`config.mk`:
```
export PLATFORM = asap7
export DESIGN_NAME = inst_fetcher_flat
export DESIGN_NICKNAME = d
export VERILOG_FILES = /design/src/rtl/inst_fetcher_if.sv /design/src/rtl/inst_fetcher.sv /design/src/flat_wrapper.sv
export SDC_FILE = /design/constraint.sdc
export NUM_CORES = 1
export LEC_CHECK = 0
export BUFFER_PORTS_ARGS = -buffer_cell BUFx2_ASAP7_75t_R
export CORE_MARGIN = 0.75
export CORE_UTILIZATION = 50
export CORNER = TC
export CTS_CLUSTER_DIAMETER = 5
export DETAILED_ROUTE_END_ITERATION = 8
export PLACE_DENSITY = 0.78
export SLEW_MARGIN = 20
export SYNTH_ARGS = -nofsm -noshare
export SYNTH_HDL_FRONTEND = slang
export SYNTH_SLANG_ARGS = --single-unit
```
`constraint.sdc`:
```
# times in ps, capacitances in fF
create_clock -name clk -period 560 [get_ports clk]
set_input_delay 112 -clock clk [delete_from_list [all_inputs] [get_ports clk]]
set_output_delay 112 -clock clk [all_outputs]
set_load 2 [all_outputs]
```
`src/rtl/inst_fetcher_if.sv`:
```
// Fetch-unit bus bundle: redirect input, instruction memory request/response,
// and the push port into the downstream instruction queue.
interface inst_fetcher_if;
    logic        redirect_valid;
    logic [31:0] redirect_pc;
    logic        ireq_valid;
    logic        ireq_ready;
    logic [31:0] ireq_addr;
    logic        iresp_valid;
    logic [31:0] iresp_inst;
    logic        qwready;
    logic        qwvalid;
    logic [63:0] qwdata;
    logic        qkill;

    // Fetcher side
    modport master (
        input  redirect_valid, redirect_pc, ireq_ready, iresp_valid, iresp_inst, qwready,
        output ireq_valid, ireq_addr, qwvalid, qwdata, qkill
    );

    // Environment side (memory, queue, redirect source)
    modport slave (
        output redirect_valid, redirect_pc, ireq_ready, iresp_valid, iresp_inst, qwready,
        input  ireq_valid, ireq_addr, qwvalid, qwdata, qkill
    );
endinterface

```
`src/rtl/inst_fetcher.sv`:
```
// Single-outstanding instruction fetcher: requests one word at pc, waits for the
// response, pushes {pc, inst} downstream, then moves on. Redirects take priority
// over everything and flush the downstream queue via qkill.
module inst_fetcher #(
    parameter logic [31:0] RESET_PC = 32'h0000_0000
) (
    input logic            clk,
    input logic            rst_n,
    inst_fetcher_if.master fif
);

    localparam logic [1:0] StIdle = 2'd0;
    localparam logic [1:0] StReq  = 2'd1;
    localparam logic [1:0] StWait = 2'd2;
    localparam logic [1:0] StPush = 2'd3;

    logic [1:0]  state_q, state_d;
    logic [31:0] pc_q, pc_d;
    logic        discard_q, discard_d;
    logic [63:0] buffer_q, buffer_d;

    logic        redirect;
    logic [31:0] redirect_pc_aligned;

    assign redirect            = fif.redirect_valid;
    assign redirect_pc_aligned = {fif.redirect_pc[31:2], 2'b00};

    // Outputs: a redirect cycle suppresses both request and push.
    always_comb begin
        fif.ireq_valid = (state_q == StReq) && !redirect;
        fif.ireq_addr  = pc_q;
        fif.qwvalid    = (state_q == StPush) && !redirect;
        fif.qwdata     = buffer_q;
        fif.qkill      = redirect;
    end

    // Next-state logic; redirect handling sits first in every state.
    always_comb begin
        state_d   = state_q;
        pc_d      = pc_q;
        discard_d = discard_q;
        buffer_d  = buffer_q;
        unique case (state_q)
            StIdle: begin
                state_d = StReq;
                if (redirect) pc_d = redirect_pc_aligned;
            end
            StReq: begin
                if (redirect) begin
                    pc_d = redirect_pc_aligned;
                end else if (fif.ireq_ready) begin
                    state_d = StWait;
                end
            end
            StWait: begin
                if (redirect) begin
                    pc_d = redirect_pc_aligned;
                    if (fif.iresp_valid) begin
                        // The in-flight response is consumed (and dropped) right now.
                        discard_d = 1'b0;
                        state_d   = StReq;
                    end else begin
                        // Response still in flight; remember to drop it.
                        discard_d = 1'b1;
                    end
                end else if (fif.iresp_valid) begin
                    if (discard_q) begin
                        discard_d = 1'b0;
                        state_d   = StReq;
                    end else begin
                        buffer_d = {pc_q, fif.iresp_inst};
                        pc_d     = pc_q + 32'd4;
                        state_d  = StPush;
                    end
                end
            end
            StPush: begin
                if (redirect) begin
                    pc_d    = redirect_pc_aligned;
                    state_d = StReq;
                end else if (fif.qwready) begin
                    state_d = StReq;
                end
            end
            default: state_d = StIdle;
        endcase
    end

    // State registers with asynchronous active-low reset.
    always_ff @(posedge clk or negedge rst_n) begin
        if (!rst_n) begin
            state_q   <= StIdle;
            pc_q      <= RESET_PC;
            discard_q <= 1'b0;
            buffer_q  <= 64'd0;
        end else begin
            state_q   <= state_d;
            pc_q      <= pc_d;
            discard_q <= discard_d;
            buffer_q  <= buffer_d;
        end
    end

endmodule

```
`src/flat_wrapper.sv`:
```
// flat-port wrapper written by rule: the top's interface ports become plain ports
module inst_fetcher_flat 
#(
    parameter logic [31:0] RESET_PC = 32'h0000_0000
)
  (clk, rst_n, fif_redirect_valid, fif_redirect_pc, fif_ireq_ready, fif_iresp_valid, fif_iresp_inst, fif_qwready, fif_ireq_valid, fif_ireq_addr, fif_qwvalid, fif_qwdata, fif_qkill);
  inst_fetcher_if fif_i ();
  input logic clk;
  input logic rst_n;
  input wire logic [$bits(fif_i.redirect_valid)-1:0] fif_redirect_valid;
  input wire logic [$bits(fif_i.redirect_pc)-1:0] fif_redirect_pc;
  input wire logic [$bits(fif_i.ireq_ready)-1:0] fif_ireq_ready;
  input wire logic [$bits(fif_i.iresp_valid)-1:0] fif_iresp_valid;
  input wire logic [$bits(fif_i.iresp_inst)-1:0] fif_iresp_inst;
  input wire logic [$bits(fif_i.qwready)-1:0] fif_qwready;
  output wire logic [$bits(fif_i.ireq_valid)-1:0] fif_ireq_valid;
  output wire logic [$bits(fif_i.ireq_addr)-1:0] fif_ireq_addr;
  output wire logic [$bits(fif_i.qwvalid)-1:0] fif_qwvalid;
  output wire logic [$bits(fif_i.qwdata)-1:0] fif_qwdata;
  output wire logic [$bits(fif_i.qkill)-1:0] fif_qkill;
  assign fif_i.redirect_valid = fif_redirect_valid;
  assign fif_i.redirect_pc = fif_redirect_pc;
  assign fif_i.ireq_ready = fif_ireq_ready;
  assign fif_i.iresp_valid = fif_iresp_valid;
  assign fif_i.iresp_inst = fif_iresp_inst;
  assign fif_i.qwready = fif_qwready;
  assign fif_ireq_valid = fif_i.ireq_valid;
  assign fif_ireq_addr = fif_i.ireq_addr;
  assign fif_qwvalid = fif_i.qwvalid;
  assign fif_qwdata = fif_i.qwdata;
  assign fif_qkill = fif_i.qkill;
  inst_fetcher #(.RESET_PC(RESET_PC)) u_core (.clk(clk), .rst_n(rst_n), .fif(fif_i));
endmodule
```
==> results, run 1 <==
- The instance count after placement with tap cells included is ~840.
- The synthesized area per cell is 0.140 µm².
- The height of the chip is around 14 µm.
- The worst path uses a little over two thirds of the clock period.
- Of all cell types, the one taking the most synthesized area is DFFASRHQNx1.
- Gates resized during post-CTS repair numbered 0.
- The initial detailed-routing violation count is 183.
- The relative area change from synthesis to final layout is 24.8%.
- At the later pin of the worst-skew pair, clock insertion delay measures between 60 and 70 ps.
- In this run the critical register-to-register path is launched from u_core.state_q[0].
- The cell area that synthesis handed to floorplanning was ~73 µm².
- The area taken by flip-flops and latches is approximately 36 µm².
- For this run, the number of Yosys warnings is 1.
- Counting every instance in the synthesized netlist gives 520.
- Entering global routing, the biggest net connects 66 pins.
- Leaving out fill and tap cells, the most frequent cells in the layout are BUFx2 (161), INVx1 (100), DFFASRHQNx1 (95), TIEHIx1 (95), AO21x1 (52).
- The overall routing resource usage is 10.8%.
- The worst slew margin relative to its limit is roughly a third.
- The filler cells instantiated in the layout total 760.
- The placed wire-length estimate is approximately 1200 µm.
- The flow ran to the end, and the final reports show no timing, DRC or antenna violations.
- The hold violation total from the final report came to 0.
- Once detail routing completed, the nets flagged for antenna violations numbered 0.
- The routed design has between 1500 and 2000 µm of wire.
- The capturing element type of the critical path is a flop.
- The first-pass iteration count of the detailed router is 4.
- STA puts the critical path data arrival time at 443 ps.
- After floorplanning, the core was sized to cover approximately 140 µm².
- The count of buffers added on input and output ports is about 160.
- At the end of the flow, the number of nets in the layout was 829.
- After clock tree synthesis, the clock-pin slew on the worst setup and hold paths is ~27 ps.
- The analysis attributes to cell leakage a power of around 0.062 µW.
- Once the floorplan was initialized, standard cells occupied between 50 and 60% of the core.
- The critical path is of the in -> reg type.
- The number of top-level design ports is around 170.
- Clock tree synthesis selected as its root buffer the cell BUFx4.
- CTS built an H-tree with a depth of 3.
- The number of hold-repair buffers added at the cts stage is 0.
- The number of placement rows is 44.
- Of the total synthesized cell area, the portion taken by AND, OR, NAND and NOR gates is between 10% and 20%.
- The number of global-route vias before repair is around 5400.
- The total DRC errors in the routed layout is 0.
- The total power density per cell area is ~6700 nW/µm².
- The final setup violation count is 0.
- The worst setup skew after layout is about 4.4 ps.
- The worst-case vdd ir drop is 0.00177 V.
- Counting the buffers created by CTS gives 9.
- The maximum buffer depth of the clock tree is 2.
- Counting flops and latches in the post-synthesis netlist gives 95.
- The max capacitance violation total is 0.
- STA classifies the critical path startpoint as an input pin.
- For the pin with the worst max-slew slack, the measured transition is roughly 220 ps.
- The launching instance or port of the critical path is fif_redirect_valid.
- The synthesized-area fraction occupied by ao, oa, aoi and oai cells is ~23%.
- The main combinational cell family by area after synthesis is compound AO/OA/AOI/OAI gates.
- The number of antenna diodes in the final layout is 0.
- The max-slew violation count was 0.
- The post-route netlist has approximately two fifths of its cells at a drive strength greater than 1.
- Summing the areas of all fa, ha and maj instances in the mapped netlist gives 0% of the synthesized area.
- The top cell type by area accounts for 49.4% of the synthesized area.
- The clock period minus worst slack is ~390 ps.
- The most used flip-flop cell after synthesis is DFFASRHQNx1.
- The worst min-delay path class is reg -> reg.
- The number of non-filler instances in the completed layout is 852.
- Ranked by total cell area, the synthesized netlist is headed by DFFASRHQNx1 (49%), AO21x1 (6.2%), INVx1 (6.0%).
- The setup fix buffers added after clock tree synthesis is 0.
- At the end of routability-driven placement, the weighted congestion stood at 0.589.
- The number of vias after detailed routing is about 5800.
- The average routed wire per standard cell is approximately 1.9 µm.
- The sum of negative setup slack is 0 ps.
- Summing the sequential cell areas from Yosys gives between 40 and 50% of the chip area.
- The number of different library cells used by synthesis comes to 38.
- The data required time of the worst path is 608 ps.
- The floorplan step set the die width to around 14 µm.
- The worst min-delay path startpoint is u_core.fif.qwdata[53].
- The multi-input combinational cell area is between 20 and 30 µm².
- TritonCTS built the clock tree.
- The maximum fanout count along the critical path is 38.
- CTS saw 95 sinks.
- The via density per instance is between 6 and 7.
- After synthesis, the share of flip-flops with an asynchronous set or reset is 100%.
- Setup repair after global routing left no endpoint under its margin.
- The leftover overflow at the end of global routing is 0.
- The die covers about 180 µm².
- The first-pass GRT wire length is 2530 µm.
- The most frequent standard cell in the layout excluding fill and tap cells is BUFx2.
- The XOR/XNOR share of the synthesized area is 0%.
- Timing would allow up to around 2500 MHz.
[synthesized netlist by cell type (all sizes together) (8+ instances only)]
master,number
OR3,48
BUF,39
AO21,52
OR2,11
OAI21,11
NOR2,8
INV,100
OR4,14
OA21,33
AND2,39
DFFASRHQN,95
AOI22,12
[worst max-delay path, cell delays in order]
cell and delay (ps):
BUFx2 33, INVx1 46, OA31x2 78, OR2x2 90, OA222x2 56, AND2x2 21
[metrics by stage]
step / utilization, % / hold WS (ps) / instance area, µm² / worst slack [ps] / total power [µW]
finish: 63.5 / 57.8 / 90.9 / 165 / 612
detailed placement: 62.3 / 58.7 / 89.1 / 96.7 / 499
CTS: 63.5 / 57.5 / 90.9 / 166 / 615
floorplan: - / 56.0 / 77.1 / 243 / 415
global placement: 62.3 / 58.5 / 89.1 / 103 / 496
global route: 63.5 / 59.5 / 90.9 / 155 / 634
[cell families after synthesis]
| logic type | Yosys count |
|---|---|
| AOI/OAI and AO/OA | 148 |
| buffers and inverters | 139 |
| DFF | 95 |
| other | 2 |
| and+or+nand+nor | 136 |
[final cells by class]
cell class / instances / area share (%)
Clock buffer: 12 / 1.62
Sequential cell: 95 / 39.6
Tap cell: 88 / 2.82
Tie cell: 99 / 4.76
Multi-Input combinational cell: 284 / 32.2
Clock inverter: 4 / 0.353
Inverter: 100 / 4.81
Timing Repair Buffer: 170 / 13.8
[worst paths after layout]
check                                           end  slack [ps]  cells past startpoint
hold / removal                u_core.fif.qwdata[53]          58                      1
hold reg to reg               u_core.fif.qwdata[53]          58                      1
setup / recovery           u_core.fif.ireq_addr[29]         165                      6
max in group asynchronous  u_core.fif.ireq_addr[22]         344                      2
min in group asynchronous     u_core.fif.qwdata[37]          68                      1
setup reg to reg           u_core.fif.ireq_addr[29]         186                      5
[layer usage]
metal | vias to the layer above | GRT usage, % | wire [µm]
M1 | 2112 | - | -
M2 | 3125 | 24.4 | 550
M6 | 0 | 0 | 5
M5 | 3 | 4.83 | 96
M4 | 101 | 3.29 | 207
M7 | - | 0 | 0
M3 | 482 | 20.8 | 747
[state kept, by name, indices dropped and copies added (netlist names)]
register and flops:
u_core.discard_q 1, u_core.fif.ireq_addr 30, u_core.fif.qwdata 62, u_core.state_q 2
[power by group]
part,switching (µW),internal [µW],leakage [µW]
Combinational,116,105,0.0431
Clock,67.3,51.5,0.00222
Sequential,25.4,247,0.0165
Total,209,403,0.0618
Power figures use the tool's default switching activity.
==> run 2, diff against run 1 <==
--- a/config.mk
+++ b/config.mk
@@ -7,7 +7,7 @@
 export LEC_CHECK = 0
 export BUFFER_PORTS_ARGS = -buffer_cell BUFx2_ASAP7_75t_R
 export CORE_MARGIN = 0.75
-export CORE_UTILIZATION = 50
+export CORE_UTILIZATION = 48
 export CORNER = TC
 export CTS_CLUSTER_DIAMETER = 5
 export DETAILED_ROUTE_END_ITERATION = 8
==> constraint.sdc (replaced) <==
# times in ps, capacitances in fF
create_clock -name clk -period 320 [get_ports clk]
set_input_delay 64 -clock clk [delete_from_list [all_inputs] [get_ports clk]]
set_output_delay 64 -clock clk [all_outputs]
set_load 2 [all_outputs]
==> results, run 2 (same netlist as run 1, synthesis figures left out) <==
- The number of global-route vias before repair was around 5500.
- The detail route stage leaves a number of antenna-violating nets equal to 0.
- For the final database, setup skew stands at slightly above 5 ps.
- Of all nets on the critical path, the largest fanout is 8.
- The ratio of final minimum period to clock period is a little over nine tenths.
- The largest net degree at the start of global routing is between 90 and 100.
- Gates resized during post-CTS repair numbered 0.
- The worst setup timing slack at the placement stage is ~19 ps.
- Derived from the worst setup path, the maximum achievable clock frequency is between 3000 and 4000 MHz.
- Leaving out fill and tap cells, the most frequent cells in the layout are BUFx2 (161), INVx1 (100), DFFASRHQNx1 (95), TIEHIx1 (95), AO21x1 (52).
- The region available for standard cell placement spans between 100 and 150 µm².
- The filler cells instantiated in the layout total a little under 800.
- Setup repair after global routing left no endpoint under its margin.
- At the pin with the least slew margin, the transition time is about 190 ps.
- The number of vias after detailed routing is between 5000 and 6000.
- The first detailed-routing pass ran for 4 iterations.
- The sequential share of power is between 40% and 50%.
- The number of top-level design ports is 169.
- The count of inserted antenna diode cells is 0.
- The maximum buffer depth of the clock tree is 2.
- The worst hold path cell count is 3.
- The category of the most critical setup path is reg -> reg.
- The final weighted congestion in routability-driven placement is ~0.59.
- The area growth from synthesis to layout is 29.2%.
- The nature of the critical path startpoint is a flop.
- Summed over all cells, the static leakage comes to ~0.067 µW.
- The final setup violation count is 0.
- Summed over all layers, the global routing overflow is 0.
- The internal portion of the total power is around 710 µW.
- The floorplan step defined a die boundary enclosing between 150 and 200 µm².
- The max-slew violation count is 0.
- The number of placement rows is 45.
- Combinational logic burns 37.6% of the power.
- The routed design could run at a clock period as short as 308 ps.
- The wire length after detailed routing is around 1700 µm.
- The capturing element type of the critical path is a flop.
- In the routed design, unresolved DRC markers number 0.
- The wire length on M3 is 787 µm.
- The count of cells in the finished layout, fillers not included, comes to 886.
- The arrival time of data at the critical path endpoint is 369 ps.
- The final net count is approximately 860.
- The overall routing resource usage is 10.7%.
- The detailed router finished its first iteration with between 100 and 150 violations.
- The number of buffer cells added on primary ports is 162.
- The clock drives 95 sinks.
- The net switching power of the design is roughly 380 µW.
- The path class of the tightest hold or removal check is in -> reg.
- The worst path meets setup with roughly 12 ps of slack.
- The clock tree from TritonCTS is done.
- Post-CTS timing repair inserted 0 buffers for setup.
- The most frequent standard cell in the layout excluding fill and tap cells is BUFx2.
- The register with the most flip-flops in the layout has 62 of them.
- In the final routing, the length of wire on M2 measures 601 µm.
- The worst slack on hold paths is between 10 and 15 ps.
- The hold violation total from the final report is 0.
- The maximum level of the CTS H-tree is 3.
- Power spread over the standard cell area amounts to between 10000 and 15000 nW/µm².
- In this run the clock root is driven by a BUFx4.
- The die is between 10 and 15 µm wide.
- The number of clock buffers added by TritonCTS is 9.
- The first-pass GRT wire length is roughly 2600 µm.
- The depth of the worst register-to-register path is 5.
- Dividing the detail-routed via count by the number of cells gives 6.74.
- After detailed routing, the average wire length per cell comes to approximately 1.9 µm.
- The worst-case vdd ir drop is 0.00309 V.
- The M4 wire length is 193 µm.
- The clock latency on the worst-skew pair is approximately 68 ps.
- Once the floorplan was initialized, standard cells occupied around 49% of the core.
- Headroom to the max-slew limit came out at around two fifths.
- The run finished with clean final reports.
- The wire-length estimate of the detail-placed layout is about 1200 µm.
- After clock tree synthesis, the clock-pin slew on the worst setup and hold paths is around 29 ps.
- The switching power as a share of total power is about a third.
- The number of hold-repair buffers added at the cts stage is 0.
- From bottom edge to top edge, the die measures between 10 and 15 µm.
- The fraction of final layout cells sized beyond drive strength 1 is around two fifths.
- The instance count after placement with tap cells included is 870.
- STA puts the critical path data required time at 382 ps.
- Per report_power, the clock group accounts for around 19% of the total.
- The max capacitance violation total is 0.
- Adding up every negative setup slack in the final design gives 0 ps.
-- run 2: cell types whose count changed in the layout (fill, tap and decap cells not counted), sizes merged --
cell and change:
BUF +31, INV +1
-- run 2: power groups by stage --
stage | combinational (µW) | sequential [µW] | clock [µW]
after CTS | 411 | 469 | 212
after global routing | 429 | 474 | 225
after detailed placement | 408 | 479 | 0
after global placement | 405 | 477 | 0
final | 410 | 469 | 212
after floorplan | 248 | 479 | 0
-- run 2: worst paths after layout --
| path | startpoint | end | slack, ps |
|---|---|---|---|
| setup / recovery | u_core.fif.ireq_addr[8] | u_core.fif.ireq_addr[31] | 12 |
| setup reg to reg | u_core.fif.ireq_addr[8] | u_core.fif.ireq_addr[31] | 12 |
| hold / removal | fif_redirect_pc[13] | u_core.fif.ireq_addr[13] | 15 |
| min in group asynchronous | rst_n | u_core.fif.qwdata[47] | 17 |
| hold reg to reg | u_core.fif.qwdata[53] | u_core.fif.qwdata[53] | 57 |
| max in group asynchronous | rst_n | u_core.fif.qwdata[3] | 241 |
-- run 2: layer usage --
layer | GRT usage (%) | vias to the layer above
M7 | 0 | -
M6 | 0 | 0
M5 | 4.25 | 2
M4 | 3.06 | 104
M3 | 20.7 | 486
M2 | 24.5 | 3203
M1 | - | 2176
-- run 2: worst max-delay path: stages (launching register included) --
cell	delay, ps
DFFASRHQNx1	66
OR4x2	54
OR3x2	51
OR4x1	58
OA211x2	41
OR3x1	30
-- run 2: final cells by class --
type	instances	area (µm²)	area share, %
clock inverters	5	0.467	0.496
well taps	90	2.62	2.79
tie cells	99	4.33	4.60
clock buffers	11	1.33	1.41
inverters	100	4.37	4.65
flip-flops and latches	95	36.0	38.3
repair buffers	202	15.7	16.7
multi-input cells	284	29.3	31.1
-- run 2: per-stage QoR --
stage | utilization, % | power [µW] | cell area [µm²]
6_report | 63.2 | 1090 | 94.1
5_1_grt | 63.2 | 1130 | 94.1
4_1_cts | 63.2 | 1090 | 94.1
3_5_place_dp | 62.0 | 888 | 92.3
3_3_place_gp | 62.0 | 882 | 92.3
2_1_floorplan | - | 726 | 77.1
==> run 3, diff against run 2 <==
--- a/config.mk
+++ b/config.mk
@@ -7,7 +7,7 @@
 export LEC_CHECK = 0
 export BUFFER_PORTS_ARGS = -buffer_cell BUFx2_ASAP7_75t_R
 export CORE_MARGIN = 0.75
-export CORE_UTILIZATION = 48
+export CORE_UTILIZATION = 50
 export CORNER = TC
 export CTS_CLUSTER_DIAMETER = 5
 export DETAILED_ROUTE_END_ITERATION = 8
==> constraint.sdc (replaced) <==
# times in ps, capacitances in fF
create_clock -name clk -period 370 [get_ports clk]
set_input_delay 74 -clock clk [delete_from_list [all_inputs] [get_ports clk]]
set_output_delay 74 -clock clk [all_outputs]
set_load 2 [all_outputs]
==> results, run 3 (same netlist as run 1, synthesis figures left out) <==
- The count of cells in the finished layout, fillers not included, comes to 862.
- The clock transition at the register clock pins on the worst setup and hold paths after CTS is approximately 29 ps.
- The quantity of gates resized following cts is 0.
- The area taken by flip-flops and latches is approximately 36 µm².
- In the routed design, unresolved DRC markers number 0.
- The worst setup path is of the reg -> reg kind.
- The number of buffers and inverters on the critical path is 0.
- The number of global-route vias before repair was 5421.
- The setup fix buffers added after clock tree synthesis is 0.
- The library cell used most frequently in the layout, excluding fill and tap cells, is BUFx2.
- In this run the worst path has a maximum fanout of 9.
- At the worst endpoint, the required time is 433 ps.
- The sum of negative setup slack is 0 ps.
- The worst path in the final design needs a cycle of between 300 and 400 ps, including I/O delays and setup.
- The critical path goes through OR4x2, OR3x1, OR4x1, OA211x2, AO221x2.
- Compared with the post-synthesis result, the final layout area differs by 26.5%.
- The first global-routing pass estimated about 2600 µm of wire.
- The filler cell count in the final layout is approximately 760.
- In this run the standard cell core region covers about 140 µm².
- The switching power as a share of total power is between 30% and 40%.
- The final weighted congestion in routability-driven placement is around 0.60.
- The M2 layer wirelength in the final routing is roughly 570 µm.
- The final net count is 839.
- The overall routing resource usage is 11.0%.
- The average routed wire per standard cell is between 1.5 and 2 µm.
- The power consumption is ~920 µW.
- Setup slack closes at around 44 ps.
- The later pin in the worst-skew pair is clocked with a latency of between 60 and 70 ps.
- Cell internal power was estimated by the tool at around 600 µW.
- The fraction of final layout cells sized beyond drive strength 1 is 39.0%.
- Setup repair after global routing left no endpoint under its margin.
- The worst setup timing slack at the placement stage is 40.3 ps.
- The clock arrives with approximately 4.6 ps of skew.
- For this configuration, the core starts out at a cell density of around 50%.
- In this run the horizontal extent of the chip is about 14 µm.
- The worst setup path is captured at a flop.
- The portion of total power attributed to the clock network is roughly a fifth.
- The library cells used most frequently in the layout, excluding fill and tap cells, are BUFx2 (162), INVx1 (100), DFFASRHQNx1 (95), TIEHIx1 (95), AO21x1 (52).
- The total clock buffers created by CTS is 9.
- Headroom to the max-slew limit came out at a little over half.
- CTS placed an instance of BUFx4 at the clock tree root.
- The number of top-level design ports is approximately 170.
- The ratio of final minimum period to clock period is between 80% and 90%.
- In this run the power spent charging and discharging nets is between 300 and 400 µW.
- The clock tree synthesis step divided the H-tree into 3 levels.
- The maximum buffer depth of the clock tree is 2.
- The via density per instance is roughly 6.7.
- The arrival time of data at the critical path endpoint is between 300 and 400 ps.
- The initial detailed-routing violation count is between 150 and 200.
- The cell area after placement is 90.3 µm².
- The clock tree from TritonCTS is done.
- The min-delay analysis places its worst path in the category in -> async.
- Max-cap violations in this run came to 0.
- The nature of the critical path startpoint is a flop.
- The flip-flop count of the largest register, all copies and words added is 62.
- The worst-case vdd ir drop is approximately 0.0027 V.
- The largest net degree at the start of global routing is 46.
- The detail route stage leaves a number of antenna-violating nets equal to 0.
- The instance count after placement with tap cells included is between 800 and 900.
- The area enclosed by the die boundary is between 150 and 200 µm².
- The M4 wire length is between 150 and 200 µm.
- The routed design has roughly 1600 µm of wire.
- The fmax is between 3000 and 4000 MHz.
- The count of inserted antenna diode cells is 0.
- The transition time at the pin with the least slew margin is 149 ps.
- Registers are responsible for about 44% of the overall power.
- The stage delay of the slowest cell on the critical path is about 78 ps.
- The placed wire-length estimate is 1210 µm.
- The leftover overflow at the end of global routing is 0.
- The number of clock sinks seen by CTS is 95.
- The number of buffer cells added on primary ports is roughly 160.
- The run finished with clean final reports.
- The first-pass iteration count of the detailed router is 4.
- For this design the ratio of total power to cell area is 10000 nW/µm².
- The number of hold-repair buffers added at the cts stage is 0.
- The leakage component of the power is about 0.064 µW.
- The number of vias after detailed routing is about 5800.
- In this design, the largest share of critical-path delay is due to simple AND/OR/NAND/NOR gates.
- The floorplan has between 40 and 50 rows.
- In this run the vertical extent of the chip is around 14 µm.
- The max-slew violation count is 0.
- The multi-input combinational cell area is just under 30 µm².
- In this run, the combinational gates consume ~37% of the power.
- The wire length on M3 is just under 800 µm.
- With fillers left out, the area of the finished cells amounts to a little over 90 µm².
- Setup violations remaining at the end of the flow were counted as 0.
- The hold violation total from the final report is 0.
- On the critical path, the stage with the largest delay is an instance of DFFASRHQNx1.
==> run 3: cell type report <==
type	count	area share [%]
inverters	100	4.75
tie cells	99	4.70
well taps	88	2.78
flip-flops and latches	95	39.1
repair buffers	180	14.9
clock inverters	5	0.744
multi-input cells	284	31.8
clock buffers	11	1.30
==> run 3: power by group through the flow <==
stage / sequential, µW / clock (µW) / combinational [µW]
2_1_floorplan: 414 / 0 / 214
3_3_place_gp: 418 / 0 / 335
3_5_place_dp: 420 / 0 / 339
4_1_cts: 411 / 176 / 341
5_1_grt: 415 / 186 / 356
6_report: 411 / 175 / 339
==> run 3: worst paths after layout <==
| kind | start | end | slack (ps) | depth (start not counted) |
|---|---|---|---|---|
| hold / removal | rst_n | u_core.fif.qwdata[40] | 22 | 1 |
| setup / recovery | u_core.fif.ireq_addr[8] | u_core.fif.ireq_addr[24] | 44 | 5 |
| min in group clk | fif_redirect_pc[13] | u_core.fif.ireq_addr[13] | 26 | 3 |
| max in group asynchronous | rst_n | u_core.fif.qwdata[51] | 248 | 2 |
| setup reg to reg | u_core.fif.ireq_addr[8] | u_core.fif.ireq_addr[24] | 44 | 5 |
| hold reg to reg | u_core.fif.qwdata[53] | u_core.fif.qwdata[53] | 56 | 1 |
==> run 3: through the flow <==
| stage | util (%) | hold slack, ps |
|---|---|---|
| 3_5_place_dp | 63.1 | 58.0 |
| 6_report | 64.4 | 22.4 |
| 3_3_place_gp | 63.1 | 58.4 |
| 2_1_floorplan | - | 52.8 |
| 4_1_cts | 64.4 | 23.0 |
| 5_1_grt | 64.4 | 20.3 |
==> run 3: worst reg2reg max path, stage by stage (launching register included) <==
cell	delay, ps
DFFASRHQNx1	78
OR4x2	58
OR3x1	55
OR4x1	56
OA211x2	41
AO221x2	36
==> run 3: metal layers <==
| layer | GRT usage, % | vias up |
|---|---|---|
| M7 | 0 | - |
| M6 | 0 | 0 |
| M5 | 4.44 | 2 |
| M4 | 3.25 | 106 |
| M3 | 21.6 | 435 |
| M2 | 24.8 | 3130 |
| M1 | - | 2132 |
